===== config.mk =====
export PLATFORM = asap7
export DESIGN_NAME = spi_bus_scheduler
export DESIGN_NICKNAME = d
export VERILOG_FILES = /design/src/rtl/spi_bus_scheduler.sv
export SDC_FILE = /design/constraint.sdc
export NUM_CORES = 1
export LEC_CHECK = 0
export BUFFER_PORTS_ARGS = -buffer_cell BUFx2_ASAP7_75t_R
export CAP_MARGIN = 40
export CORE_MARGIN = 2
export CORE_UTILIZATION = 38
export CORNER = WC
export CTS_CLUSTER_DIAMETER = 8
export DETAILED_ROUTE_END_ITERATION = 10
export HOLD_SLACK_MARGIN = 3.0
export PLACE_DENSITY = 0.65
export SETUP_SLACK_MARGIN = 2.0
export SLEW_MARGIN = 20
export SYNTH_ARGS = -nofsm -noshare
export SYNTH_HDL_FRONTEND = slang
export SYNTH_SLANG_ARGS = --single-unit

===== constraint.sdc =====
# times in ps, capacitances in fF
create_clock -name clk -period 1350 [get_ports clk]
set_input_delay 202.5 -clock clk [delete_from_list [all_inputs] [get_ports clk]]
set_output_delay 202.5 -clock clk [all_outputs]
set_load 3 [all_outputs]

===== src/rtl/spi_bus_scheduler.sv =====
// spi_bus_scheduler: round-robin SPI master sharing one 8-bit bus
// among NREQ requesters, each owning one active-low slave select.
module spi_bus_scheduler #(
  parameter int NREQ     = 4,
  parameter int CLK_DIV  = 4,
  parameter int CS_SETUP = 2,
  parameter int CS_HOLD  = 2,
  parameter int GAP      = 2
) (
  input  logic              clk,
  input  logic              reset,
  input  logic [NREQ-1:0]   req,
  input  logic [8*NREQ-1:0] tx_data,
  output logic [NREQ-1:0]   grant,
  output logic [NREQ-1:0]   done,
  output logic [7:0]        rx_data,
  output logic              busy,
  output logic              sclk,
  output logic              mosi,
  input  logic              miso,
  output logic [NREQ-1:0]   cs
);
  localparam int PW = (NREQ > 1) ? $clog2(NREQ) : 1;
  localparam int CW = 16;

  typedef enum logic [2:0] {
    IDLE, SETUP, SHIFT, HOLD, GAPS
  } state_t;

  state_t          st, st_n;
  logic [CW-1:0]   cnt, cnt_n;
  logic [2:0]      bitn, bitn_n;
  logic [PW-1:0]   ptr, ptr_n;
  logic [7:0]      txs, txs_n;
  logic [7:0]      rxs, rxs_n;
  logic [7:0]      rxq_n;
  logic [NREQ-1:0] grant_n, done_n, cs_n;
  logic            sclk_n, mosi_n;
  logic [PW-1:0]   win, idx;
  logic            found;

  assign busy = (st != IDLE);

  // first requester above the last winner, wrapping around
  always_comb begin : arb
    win   = ptr;
    idx   = ptr;
    found = 1'b0;
    for (int k = 1; k <= NREQ; k++) begin
      idx = PW'((int'(ptr) + k) % NREQ);
      if (!found && req[idx]) begin
        win   = idx;
        found = 1'b1;
      end
    end
  end

  always_comb begin : fsm
    st_n    = st;
    cnt_n   = cnt;
    bitn_n  = bitn;
    ptr_n   = ptr;
    txs_n   = txs;
    rxs_n   = rxs;
    rxq_n   = rx_data;
    sclk_n  = sclk;
    mosi_n  = mosi;
    cs_n    = cs;
    grant_n = '0;
    done_n  = '0;
    unique case (st)
      IDLE: begin
        if (found) begin
          ptr_n   = win;
          txs_n   = tx_data[{win, 3'b000} +: 8];
          mosi_n  = txs_n[7];
          cs_n    = ~(NREQ'(1) << win);
          grant_n = NREQ'(1) << win;
          cnt_n   = '0;
          st_n    = SETUP;
        end
      end
      SETUP: begin
        if (cnt == CW'(CS_SETUP - 1)) begin
          cnt_n  = '0;
          bitn_n = '0;
          st_n   = SHIFT;
        end else begin
          cnt_n = cnt + CW'(1);
        end
      end
      SHIFT: begin
        if (cnt == CW'(CLK_DIV - 1)) begin
          cnt_n = '0;
          if (!sclk) begin
            sclk_n = 1'b1;
            // bit 7 is already on mosi from the grant cycle
            if (bitn != 3'd0) begin
              mosi_n = txs[6];
              txs_n  = {txs[6:0], 1'b0};
            end
          end else begin
            sclk_n = 1'b0;
            rxs_n  = {rxs[6:0], miso};
            if (bitn == 3'd7) begin
              st_n = HOLD;
            end else begin
              bitn_n = bitn + 3'd1;
            end
          end
        end else begin
          cnt_n = cnt + CW'(1);
        end
      end
      HOLD: begin
        if (cnt == CW'(CS_HOLD - 1)) begin
          cnt_n  = '0;
          cs_n   = '1;
          mosi_n = 1'b0;
          rxq_n  = rxs;
          done_n = NREQ'(1) << ptr;
          st_n   = GAPS;
        end else begin
          cnt_n = cnt + CW'(1);
        end
      end
      GAPS: begin
        if (cnt == CW'(GAP - 1)) begin
          cnt_n = '0;
          st_n  = IDLE;
        end else begin
          cnt_n = cnt + CW'(1);
        end
      end
      default: st_n = IDLE;
    endcase
  end

  always_ff @(posedge clk) begin
    if (reset) begin
      st      <= IDLE;
      cnt     <= '0;
      bitn    <= '0;
      ptr     <= PW'(NREQ - 1);
      txs     <= '0;
      rxs     <= '0;
      rx_data <= '0;
      sclk    <= 1'b0;
      mosi    <= 1'b0;
      cs      <= '1;
      grant   <= '0;
      done    <= '0;
    end else begin
      st      <= st_n;
      cnt     <= cnt_n;
      bitn    <= bitn_n;
      ptr     <= ptr_n;
      txs     <= txs_n;
      rxs     <= rxs_n;
      rx_data <= rxq_n;
      sclk    <= sclk_n;
      mosi    <= mosi_n;
      cs      <= cs_n;
      grant   <= grant_n;
      done    <= done_n;
    end
  end
endmodule


==> run summary, run 1 <==
CLOCKING
--------------------------------------------------------------------------------------------------
Num CTS Buffers                                                                                  9
CTS sink cnt                                                                                    61
CTS tree                                                                                      done
Clock tree root buffer cell                                                                  BUFx4
Clock transition time at the flip-flop clock pins of the worst setup and hold paths          35 ps
CTS max path bufs                                                                                2
Worst-skew pair later-pin latency                                                            92 ps
# Post-CTS Setup Buffers                                                                         0
H-tree depth                                                                                     3
Total of hold buffers inserted after clock tree synthesis                                        0
Post-cts gate resize count                                                                       0

YOSYS
--------------------------------------------------------------------------------------------------
Proportion of register bits with asynchronous set or reset after synthesis                      0%
Register bit count reported by yosys                                                            61
Post-Synthesis Cell Area                                                                 49.6 um^2
Cell taking the most area after synthesis                                                 DFFHQNx1
Distinct cells, synth                                                                           37
Most numerous cell in the Yosys netlist                                                   DFFHQNx1
Synth top cells by count                                                              DFFHQNx1, INVx1, AND3x1
Post-synthesis cell count                                                                      397
Area share of the largest cell type after synthesis                                          35.8%
Syn. warnings                                                                                    1
Synthesized netlist net count                                                                  436
Mean cell area of the mapped netlist                                                    0.125 um^2
Share of the yosys chip area belonging to registers                                          35.8%
Main area contributors after synthesis                                                DFFHQNx1, AND3x1, NAND2x1
Top_reg_cell synth                                                                        DFFHQNx1

DRT
--------------------------------------------------------------------------------------------------
Via count                                                                                     3567
Vias per Instance                                                                             6.81
Wire length reported by the detailed router                                                1.01 mm
Violation count after the first detailed-routing iteration                                      81
Number of DRC violations after detailed routing                                                  0
Final antenna-violating net count                                                                0
Wirelength per Cell                                                                        1.93 um
Drt pass-1 iters                                                                                 4

TIMING
--------------------------------------------------------------------------------------------------
Final-report setup violation count                                                               0
Final hold viol count                                                                            0
Worst-case headroom to the max-slew limit                                                    37.9%
Unrepaired setup endpoints after global routing                                              false
Shortest clock period the worst path allows after layout                                    573 ps
Final setup skew                                                                           6.18 ps
Hold_ws                                                                                    75.1 ps
Peak clock frequency supported by timing                                                  1.74 GHz
Share of the clock period used by the worst path                                             42.5%
Total negative setup slack                                                                    0 ps
Pins over their slew limit                                                                       0
Slew @ Worst Pin                                                                            199 ps

PWR
--------------------------------------------------------------------------------------------------
Power per cell area                                                                   2910 nW/um^2
Leakage power of the design                                                                 708 nW
Max rail drop VDD                                                                       0.000945 V

GRT
--------------------------------------------------------------------------------------------------
Top Usage Layer GRT                                                                             M2
Grt M4 use                                                                                   2.31%
Via count of the first global-routing pass                                                    3275
GRT overflow                                                                                     0
Global routing M3 resource utilization                                                       9.33%
M2 Use GR                                                                                    11.3%
Pin count of the biggest net entering global routing                                            25
GRT Util Overall                                                                             5.12%
First-pass GRT wire length                                                                 1.60 mm

PLACEMENT
--------------------------------------------------------------------------------------------------
DP HPWL                                                                                     773 um
I/O Buffers                                                                                     61
Instance count after placement with tap cells included                                         508
Post-placement cell area                                                                 53.9 um^2
Routability congestion estimate from global placement                                        0.538

WORST SETUP PATH
--------------------------------------------------------------------------------------------------
Arr. time, crit path                                                                        371 ps
Type of the worst setup path                                                               reg2out
Critical path required time                                                                1148 ps
Endpoint class of the critical path                                                     output pin
Largest fanout of any net on the critical path                                                  12
Critical Path Source Type                                                                 register

FINAL LAYOUT
--------------------------------------------------------------------------------------------------
Number of diodes                                                                                 0
Filler cell count                                                                              630
# nets final                                                                                   476
Proportion of layout cells with a drive suffix above 1                                       35.3%
Signed area change from the synthesized netlist to the final layout                          13.3%
Post-route cell area                                                                     56.2 um^2
Final std cells w/o fill                                                                       524

DIE
--------------------------------------------------------------------------------------------------
Die H                                                                                      15.4 um
Initial core utilization                                                                     39.5%
Row Count                                                                                       41
Floorplan core area                                                                       126 um^2
X dimension of the die                                                                     15.4 um
# IOs                                                                                           62
Die ar.                                                                                   238 um^2

FLOW RUN
--------------------------------------------------------------------------------------------------
Max cap viols                                                                                    0

OUTCOME
--------------------------------------------------------------------------------------------------
Outcome                                                                               finished, final reports clean

HOLD PATH
--------------------------------------------------------------------------------------------------
Tightest Hold Check Type                                                                   reg2reg

## stage by stage
step | setup WS, ps | util (%) | total power [mW]
after floorplan | 759 | - | 0.116
after global placement | 739 | 42.9 | 0.123
after detailed placement | 730 | 42.9 | 0.123
after CTS | 775 | 44.8 | 0.164
after global routing | 755 | 44.8 | 0.170
final | 777 | 44.8 | 0.164
## kinds of logic after synthesis
kind of cell / count (synthesis) / synth area share, %
xor+xnor: 7 / 2.26
simple gates: 150 / 28.0
buf+inv: 78 / 9.34
flops: 61 / 35.8
compound gates: 101 / 24.6
## final timing paths
check             cells past startpoint                      end  slack, ps                 from
setup / recovery                      2                     busy        777   st[1]$_SDFFE_PP0P_
hold / removal                        1  rx_data[6]$_SDFFE_PP0P_         75  rxs[6]$_SDFFE_PP0P_
setup reg to reg                      6     cnt[11]$_SDFFE_PP0P_        810   st[1]$_SDFFE_PP0P_
hold reg to reg                       1  rx_data[6]$_SDFFE_PP0P_         75  rxs[6]$_SDFFE_PP0P_
## flip-flops by register name, indices dropped and copies added (netlist names)
signal	flops
grant	4
rx_data	8
bitn	3
cs	4
done	4
rxs	8
sclk	1
mosi	1
ptr	2
st	3
cnt	16
txs	7
## critical path, cell delays in order (launching register included)
cell and delay [ps]:
DFFHQNx1 140, NAND3x1 81, BUFx2 56
## layout make-up
cell class / count / area, um^2 / share of cell area (%)
Timing Repair Buffer: 62 / 4.52 / 8.04
Tap cell: 82 / 2.39 / 4.25
Inverter: 45 / 1.97 / 3.50
Multi-Input combinational cell: 258 / 27.2 / 48.4
Sequential cell: 61 / 17.8 / 31.6
Clock buffer: 12 / 2.00 / 3.55
Clock inverter: 4 / 0.379 / 0.674
## metal layers
metal / wire length [um] / up-vias
M7: 0 / -
M6: 0 / 0
M5: 60 / 0
M4: 80 / 56
M3: 464 / 177
M2: 403 / 1870
M1: - / 1464
## power by group
group / switching, mW / internal, mW
clock: 0.0171 / 0.0248
combinational: 0.0332 / 0.0293
sequential: 0.00577 / 0.0528
total: 0.0560 / 0.107
## placed cells by master, fill, tap and decap left out, types with 9 or more instances in the layout
cell	n
OA21x2	20
BUFx4	9
AO221x1	10
INVx1	45
AND2x2	13
NAND2x1	30
AND3x1	41
NOR2x1	12
OR3x1	17
OR2x2	12
AO21x1	15
OA211x2	17
OAI21x1	13
BUFx2	62
DFFHQNx1	61
(Power assumes the default switching activity.)
==> run 2: changes to the inputs <==
--- a/config.mk
+++ b/config.mk
@@ -13,7 +13,7 @@
 export CTS_CLUSTER_DIAMETER = 8
 export DETAILED_ROUTE_END_ITERATION = 10
 export HOLD_SLACK_MARGIN = 3.0
-export PLACE_DENSITY = 0.65
+export PLACE_DENSITY = 0.67
 export SETUP_SLACK_MARGIN = 2.0
 export SLEW_MARGIN = 20
 export SYNTH_ARGS = -nofsm -noshare
==> constraint.sdc (replaced) <==
# times in ps, capacitances in fF
create_clock -name clk -period 460 [get_ports clk]
set_input_delay 69 -clock clk [delete_from_list [all_inputs] [get_ports clk]]
set_output_delay 69 -clock clk [all_outputs]
set_load 3 [all_outputs]
==> run summary, run 2 (synthesized netlist as in run 1, its figures left out) <==
DIE
--------------------------------------------------------------------------------------------------
X dimension of the die                                                                     15.4 um   unchanged
# IOs                                                                                           62   unchanged
Die ar.                                                                                   238 um^2   unchanged
Initial core utilization                                                                     39.5%   unchanged
Floorplan core area                                                                       126 um^2   unchanged
Die H                                                                                      15.4 um   unchanged
Row Count                                                                                       41   unchanged

FINAL LAYOUT
--------------------------------------------------------------------------------------------------
Largest registers ranked by flip-flop count                                           cnt x16, rx_data x8, rxs x8
Signed area change from the synthesized netlist to the final layout                          19.2%
Flip-flop count of the largest register, all copies and words added                             16   unchanged
Number of diodes                                                                                 0   unchanged
# nets final                                                                                   515   +8.2%
Top library cells by usage in the layout, fill and taps aside                         BUFx2, DFFHQNx1, INVx1
Register name with the most flops                                                              cnt
Final Core Density                                                                           47.1%   +2.3 points
Proportion of layout cells with a drive suffix above 1                                       41.2%   +5.9 points
Final std cells w/o fill                                                                       563   +7.4%
Most frequent standard cell in the layout excluding fill and tap cells                       BUFx2

PWR
--------------------------------------------------------------------------------------------------
Power per cell area                                                                   8140 nW/um^2   +180%
Total power of the final layout                                                           0.481 mW   +190%
Max rail drop VDD                                                                        0.00297 V   +210%
Leakage power of the design                                                                 769 nW   +8.6%

TIMING
--------------------------------------------------------------------------------------------------
Total negative setup slack                                                                    0 ps   unchanged
Slew @ Worst Pin                                                                            157 ps   -41.3 ps
Share of the clock period used by the worst path                                             96.5%
Final-report setup violation count                                                               0   unchanged
Pins over their slew limit                                                                       0   unchanged
Shortest clock period the worst path allows after layout                                    444 ps
Peak clock frequency supported by timing                                                  2.25 GHz
Worst-case headroom to the max-slew limit                                                    50.8%   +13 points
Unrepaired setup endpoints after global routing                                              false
Final hold viol count                                                                            0   unchanged
Final setup skew                                                                           7.58 ps   +1.40 ps
Hold_ws                                                                                    26.1 ps   -49.0 ps

DRT
--------------------------------------------------------------------------------------------------
Number of DRC violations after detailed routing                                                  0   unchanged
Final antenna-violating net count                                                                0   unchanged
Drt pass-1 iters                                                                                 4   unchanged
Violation count after the first detailed-routing iteration                                     104   +28%
Vias per Instance                                                                             6.73   -1.1%
Via count                                                                                     3791   +6.3%
Wire length reported by the detailed router                                                1.05 mm   +3.8%
Wirelength per Cell                                                                        1.86 um   -3.4%

CLOCKING
--------------------------------------------------------------------------------------------------
CTS max path bufs                                                                                2   unchanged
Total of hold buffers inserted after clock tree synthesis                                        0   unchanged
Clock transition time at the flip-flop clock pins of the worst setup and hold paths          31 ps   -4 ps
Worst-skew pair later-pin latency                                                            92 ps   about the same
Clock tree root buffer cell                                                                  BUFx4
CTS sink cnt                                                                                    61   unchanged
H-tree depth                                                                                     3   unchanged
CTS tree                                                                                      done
Num CTS Buffers                                                                                  9   unchanged

GRT
--------------------------------------------------------------------------------------------------
GRT overflow                                                                                     0   unchanged
First-pass GRT wire length                                                                 1.62 mm   +1.4%
Pin count of the biggest net entering global routing                                            16   -36%
Via count of the first global-routing pass                                                    3435   +4.9%
GRT Util Overall                                                                             5.21%   +0.085 points

PLACEMENT
--------------------------------------------------------------------------------------------------
DP HPWL                                                                                     831 um   +7.5%
Routability congestion estimate from global placement                                        0.578   +7.4%
I/O Buffers                                                                                     61   unchanged
Instance count after placement with tap cells included                                         540   +6.3%

HOLD PATH
--------------------------------------------------------------------------------------------------
WHS Path Cells                                                                                   2   +1
Hold worst-path end                                                                   rxs[0]$_SDFFE_PP0P_
Tightest Hold Check Type                                                                    in2reg
Origin of the worst min-delay path                                                            miso

WORST SETUP PATH
--------------------------------------------------------------------------------------------------
Worst r2r src                                                                         cnt[2]$_SDFFE_PP0P_
Type of the worst setup path                                                               reg2reg
Endpoint class of the critical path                                                       register
Terminus of the critical flop-to-flop path                                            cnt[13]$_SDFFE_PP0P_
Arr. time, crit path                                                                        515 ps   +144 ps
Largest fanout of any net on the critical path                                                   5   -7
Critical path required time                                                                 532 ps   -616 ps
Critical Path Source Type                                                                 register
Length in cells of the worst reg-to-reg path                                                     6   unchanged
Reg-to-reg slack, setup                                                                      16 ps   -794 ps

OUTCOME
--------------------------------------------------------------------------------------------------
Outcome                                                                               finished, final reports clean

FLOW RUN
--------------------------------------------------------------------------------------------------
Max cap viols                                                                                    0   unchanged

run 2: per-stage QoR:
step	setup WS (ps)	instance area [um^2]
CTS	12.0	58.3
detailed placement	13.8	56.3
finish	16.3	59.2
floorplan	-30.8	49.7
global placement	18.2	56.3
global route	3.00	59.2
run 2: worst max-delay path, cell delays in order, from the launching register on:
cell	delay, ps
DFFHQNx1	99
OR4x1	67
OR4x1	58
OR2x2	46
OR5x1	76
XOR2x2	53
AND2x4	26
run 2: final cells by class:
cell class | instances | area [um^2]
Tap cell | 82 | 2.39
Multi-Input combinational cell | 258 | 27.3
Sequential cell | 61 | 17.8
Timing Repair Buffer | 101 | 7.60
Clock buffer | 15 | 1.98
Clock inverter | 1 | 0.0729
Fill cell | 647 | 66.4
Inverter | 45 | 1.97
run 2: worst max path at each step:
stage / start / end / slack [ps] / cells after the start
floorplan: cnt[1]$_SDFFE_PP0P_ / cnt[13]$_SDFFE_PP0P_ / -31 / 7
global placement: req[1] / mosi$_SDFFE_PP0P_ / 18 / 8
detailed placement: req[1] / mosi$_SDFFE_PP0P_ / 14 / 8
CTS: st[1]$_SDFFE_PP0P_ / cnt[3]$_SDFFE_PP0P_ / 12 / 6
global route: cnt[2]$_SDFFE_PP0P_ / cnt[11]$_SDFFE_PP0P_ / 3 / 6
finish: cnt[2]$_SDFFE_PP0P_ / cnt[13]$_SDFFE_PP0P_ / 16 / 6
run 2: power breakdown:
group	internal, mW	leakage [nW]	switching (mW)
clock	0.0631	36.7	0.0437
sequential	0.156	162	0.0121
combinational	0.0981	570	0.108
run 2: repair_timing:
item                       4_1_cts  5_1_grt
resized for setup                0        4
setup buffers                    0        7
setup endpoints to repair        0        9
run 2: routing by layer:
| layer | track usage [%] | routed length, um |
|---|---|---|
| M2 | 11.2 | 414 |
| M3 | 9.54 | 482 |
| M4 | 2.36 | 88 |
| M5 | 2.52 | 62 |
| M6 | 0 | 0 |
| M7 | 0 | 0 |
==> run 3: changes to the inputs <==
--- a/config.mk
+++ b/config.mk
@@ -5,6 +5,7 @@
 export SDC_FILE = /design/constraint.sdc
 export NUM_CORES = 1
 export LEC_CHECK = 0
+export ABC_AREA = 1
 export BUFFER_PORTS_ARGS = -buffer_cell BUFx2_ASAP7_75t_R
 export CAP_MARGIN = 40
 export CORE_MARGIN = 2
@@ -13,7 +14,7 @@
 export CTS_CLUSTER_DIAMETER = 8
 export DETAILED_ROUTE_END_ITERATION = 10
 export HOLD_SLACK_MARGIN = 3.0
-export PLACE_DENSITY = 0.67
+export PLACE_DENSITY = 0.66
 export SETUP_SLACK_MARGIN = 2.0
 export SLEW_MARGIN = 20
 export SYNTH_ARGS = -nofsm -noshare
==> run summary, run 3 <==
FINAL LAYOUT
--------------------------------------------------------------------------------------------------
Top library cells by usage in the layout, fill and taps aside                         BUFx2, INVx1, DFFHQNx1
Largest registers ranked by flip-flop count                                           cnt x16, rx_data x8, rxs x8
Proportion of layout cells with a drive suffix above 1                                       37.9%   -3.2 points
Post-route cell area                                                                     73.8 um^2   +25%
Register name with the most flops                                                              cnt
Most frequent standard cell in the layout excluding fill and tap cells                       BUFx2
Signed area change from the synthesized netlist to the final layout                          27.8%
Number of diodes                                                                                 0   unchanged
# nets final                                                                                   664   +29%
Filler cell count                                                                              768   +19%
Flip-flop count of the largest register, all copies and words added                             16   unchanged
Final std cells w/o fill                                                                       720   +28%

DIE
--------------------------------------------------------------------------------------------------
X dimension of the die                                                                     16.3 um   +5.8%
Die ar.                                                                                   267 um^2   +12%
# IOs                                                                                           62   unchanged
Row Count                                                                                       45   +9.8%
Initial core utilization                                                                     38.8%   -0.75 points
Die H                                                                                      16.3 um   +5.8%
Floorplan core area                                                                       149 um^2   +19%

PWR
--------------------------------------------------------------------------------------------------
Power per cell area                                                                   10800 nW/um^2   +33%
Max rail drop VDD                                                                        0.00436 V   +47%
Leakage power of the design                                                                 921 nW   +20%
Total power of the final layout                                                           0.798 mW   +66%

PLACEMENT
--------------------------------------------------------------------------------------------------
Post-placement cell area                                                                 69.2 um^2   +23%
DP HPWL                                                                                     961 um   +16%
Instance count after placement with tap cells included                                         689   +28%
Routability congestion estimate from global placement                                        0.557   -3.6%
Post-Place Worst Slack                                                                    -45.3 ps   -59.1 ps
I/O Buffers                                                                                     61   unchanged

DRT
--------------------------------------------------------------------------------------------------
M4 Routed Length                                                                             90 um   +2.3%
Drt pass-1 iters                                                                                 3   -1
Wire length reported by the detailed router                                                1.20 mm   +15%
WL M3                                                                                       571 um   +18%
Post-route M2 wirelength                                                                    471 um   +14%
Wirelength per Cell                                                                        1.67 um   -10%
Violation count after the first detailed-routing iteration                                      54   -48%
Final antenna-violating net count                                                                0   unchanged
Via count                                                                                     4426   +17%
Vias per Instance                                                                             6.15   -8.7%
Number of DRC violations after detailed routing                                                  0   unchanged

CLOCKING
--------------------------------------------------------------------------------------------------
H-tree depth                                                                                     3   unchanged
Clock transition time at the flip-flop clock pins of the worst setup and hold paths          36 ps   +5 ps
Worst-skew pair later-pin latency                                                            92 ps   about the same
CTS sink cnt                                                                                    61   unchanged
CTS max path bufs                                                                                2   unchanged
Total of hold buffers inserted after clock tree synthesis                                        0   unchanged
Clock tree root buffer cell                                                                  BUFx4
Num CTS Buffers                                                                                  9   unchanged
CTS tree                                                                                      done

TIMING
--------------------------------------------------------------------------------------------------
Pins over their slew limit                                                                       0   unchanged
Final-report setup violation count                                                              28   +28
Share of the clock period used by the worst path                                              108%   +11 points
Worst setup slack after layout                                                            -35.1 ps   -51.4 ps
Final setup skew                                                                           6.01 ps   -1.58 ps
Shortest clock period the worst path allows after layout                                    495 ps   +51.4 ps
Final hold viol count                                                                            0   unchanged
Unrepaired setup endpoints after global routing                                               true
Hold_ws                                                                                    17.3 ps   -8.77 ps
Slew @ Worst Pin                                                                            157 ps   +0.129 ps
Worst-case headroom to the max-slew limit                                                    50.8%   about the same
Peak clock frequency supported by timing                                                  2.02 GHz   -10%

WORST SETUP PATH
--------------------------------------------------------------------------------------------------
Arr. time, crit path                                                                        561 ps   +46 ps
Worst r2r src                                                                         ptr[0]$_SDFFE_PP1P_
Worst setup path start                                                                ptr[0]$_SDFFE_PP1P_
Type of the worst setup path                                                               reg2reg
Endpoint class of the critical path                                                       register
Largest fanout of any net on the critical path                                                   8   +3
Critical path required time                                                                 526 ps   -5 ps
Critical Path Source Type                                                                 register

GRT
--------------------------------------------------------------------------------------------------
First-pass GRT wire length                                                                 1.98 mm   +22%
GRT overflow                                                                                     0   unchanged
Pin count of the biggest net entering global routing                                            16   unchanged
Via count of the first global-routing pass                                                    4361   +27%
GRT Util Overall                                                                             5.62%   +0.41 points

HOLD PATH
--------------------------------------------------------------------------------------------------
Tightest Hold Check Type                                                                    in2reg
Origin of the worst min-delay path                                                           reset

YOSYS
--------------------------------------------------------------------------------------------------
Syn. warnings                                                                                    1   unchanged
Post-synthesis cell count                                                                      495   +25%
Area share of the largest cell type after synthesis                                          30.8%   -5.0 points
Cell taking the most area after synthesis                                                 DFFHQNx1
Main area contributors after synthesis                                                DFFHQNx1, AOI21x1, NAND2x1
Proportion of register bits with asynchronous set or reset after synthesis                      0%   unchanged
Synth top cells by count                                                              INVx1, DFFHQNx1, NAND2x1
Register bit count reported by yosys                                                            61   unchanged
Most numerous cell in the Yosys netlist                                                      INVx1
Post-Synthesis Cell Area                                                                 57.8 um^2   +16%
Distinct cells, synth                                                                           30   -19%
Synthesized netlist net count                                                                  534   +22%
Share of the yosys chip area belonging to registers                                          30.8%   -5.0 points
Top_reg_cell synth                                                                        DFFHQNx1
Mean cell area of the mapped netlist                                                    0.117 um^2   -6.7%

OUTCOME
--------------------------------------------------------------------------------------------------
Violations in the final reports                                                       negative setup slack
Outcome                                                                               complete, but fails checks

FLOW RUN
--------------------------------------------------------------------------------------------------
Max cap viols                                                                                    0   unchanged

-- run 3: stage by stage --
stage	utilization [%]	setup TNS [ps]
after global routing	49.6	-1151
after floorplan	-	-790
final	49.6	-570
after global placement	46.4	-482
after detailed placement	46.4	-591
after CTS	48.9	-512
-- run 3: final cells by class --
| cell class | instances | area, um^2 | share of cell area, % |
|---|---|---|---|
| multi-input combinational | 319 | 35.5 | 48.0 |
| timing repair buffer | 134 | 11.2 | 15.1 |
| tap | 90 | 2.62 | 3.55 |
| clock buffer | 12 | 1.76 | 2.39 |
| inverter | 99 | 4.56 | 6.18 |
| timing repair inverter | 1 | 0.0583 | 0.0790 |
| sequential | 61 | 17.8 | 24.1 |
| clock inverter | 4 | 0.408 | 0.553 |
-- run 3: worst paths after layout --
kind                                to  slack [ps]  depth (start not counted)
setup / recovery   txs[4]$_SDFFE_PP0P_         -35                         14
hold / removal    bitn[2]$_SDFFE_PP0P_          17                          2
setup reg to reg   txs[4]$_SDFFE_PP0P_         -35                         14
hold reg to reg     cs[2]$_SDFFE_PP1P_          78                          1
-- run 3: what timing repair did --
action | CTS | global route
setup endpoints to repair | 29 | 51
pin swaps | 13 | 11
hold endpoints to repair | 0 | 0
setup buffers | 6 | 6
cloned | 3 | 0
gates resized for setup | 18 | 15
-- run 3: logic make-up after synthesis --
logic type	after synthesis	synth area share, %
and+or+nand+nor	186	32.9
buffers and inverters	115	9.99
AOI/OAI and AO/OA	127	24.6
DFF	61	30.8
xor gates and xnor gates	6	1.67
-- run 3: worst max-delay path, cell delays in order (launching register included) --
cell and delay [ps]:
DFFHQNx1 84, BUFx6f 40, BUFx6f 29, AND2x4 31, OAI21x1 34, NAND2x2 27
INVx3 22, AOI21x1 26, BUFx6f 36, BUFx6f 33, NOR3x1 25, OAI21x1 18
NAND2x1 27, OAI21x1 18, AOI21x1 19
-- run 3: where the power goes --
part / internal (mW) / switching, mW
combinational: 0.226 / 0.296
clock: 0.0632 / 0.0508
sequential: 0.153 / 0.00824
total: 0.442 / 0.355
-- run 3: layer usage --
layer / share of wire (%) / GRT usage (%) / vias up
M7: 0 / 0 / -
M6: 0 / 0 / 0
M5: 5.6 / 1.94 / 0
M4: 7.5 / 1.72 / 48
M3: 48 / 11.2 / 163
M2: 39 / 12.4 / 2365
M1: - / - / 1850
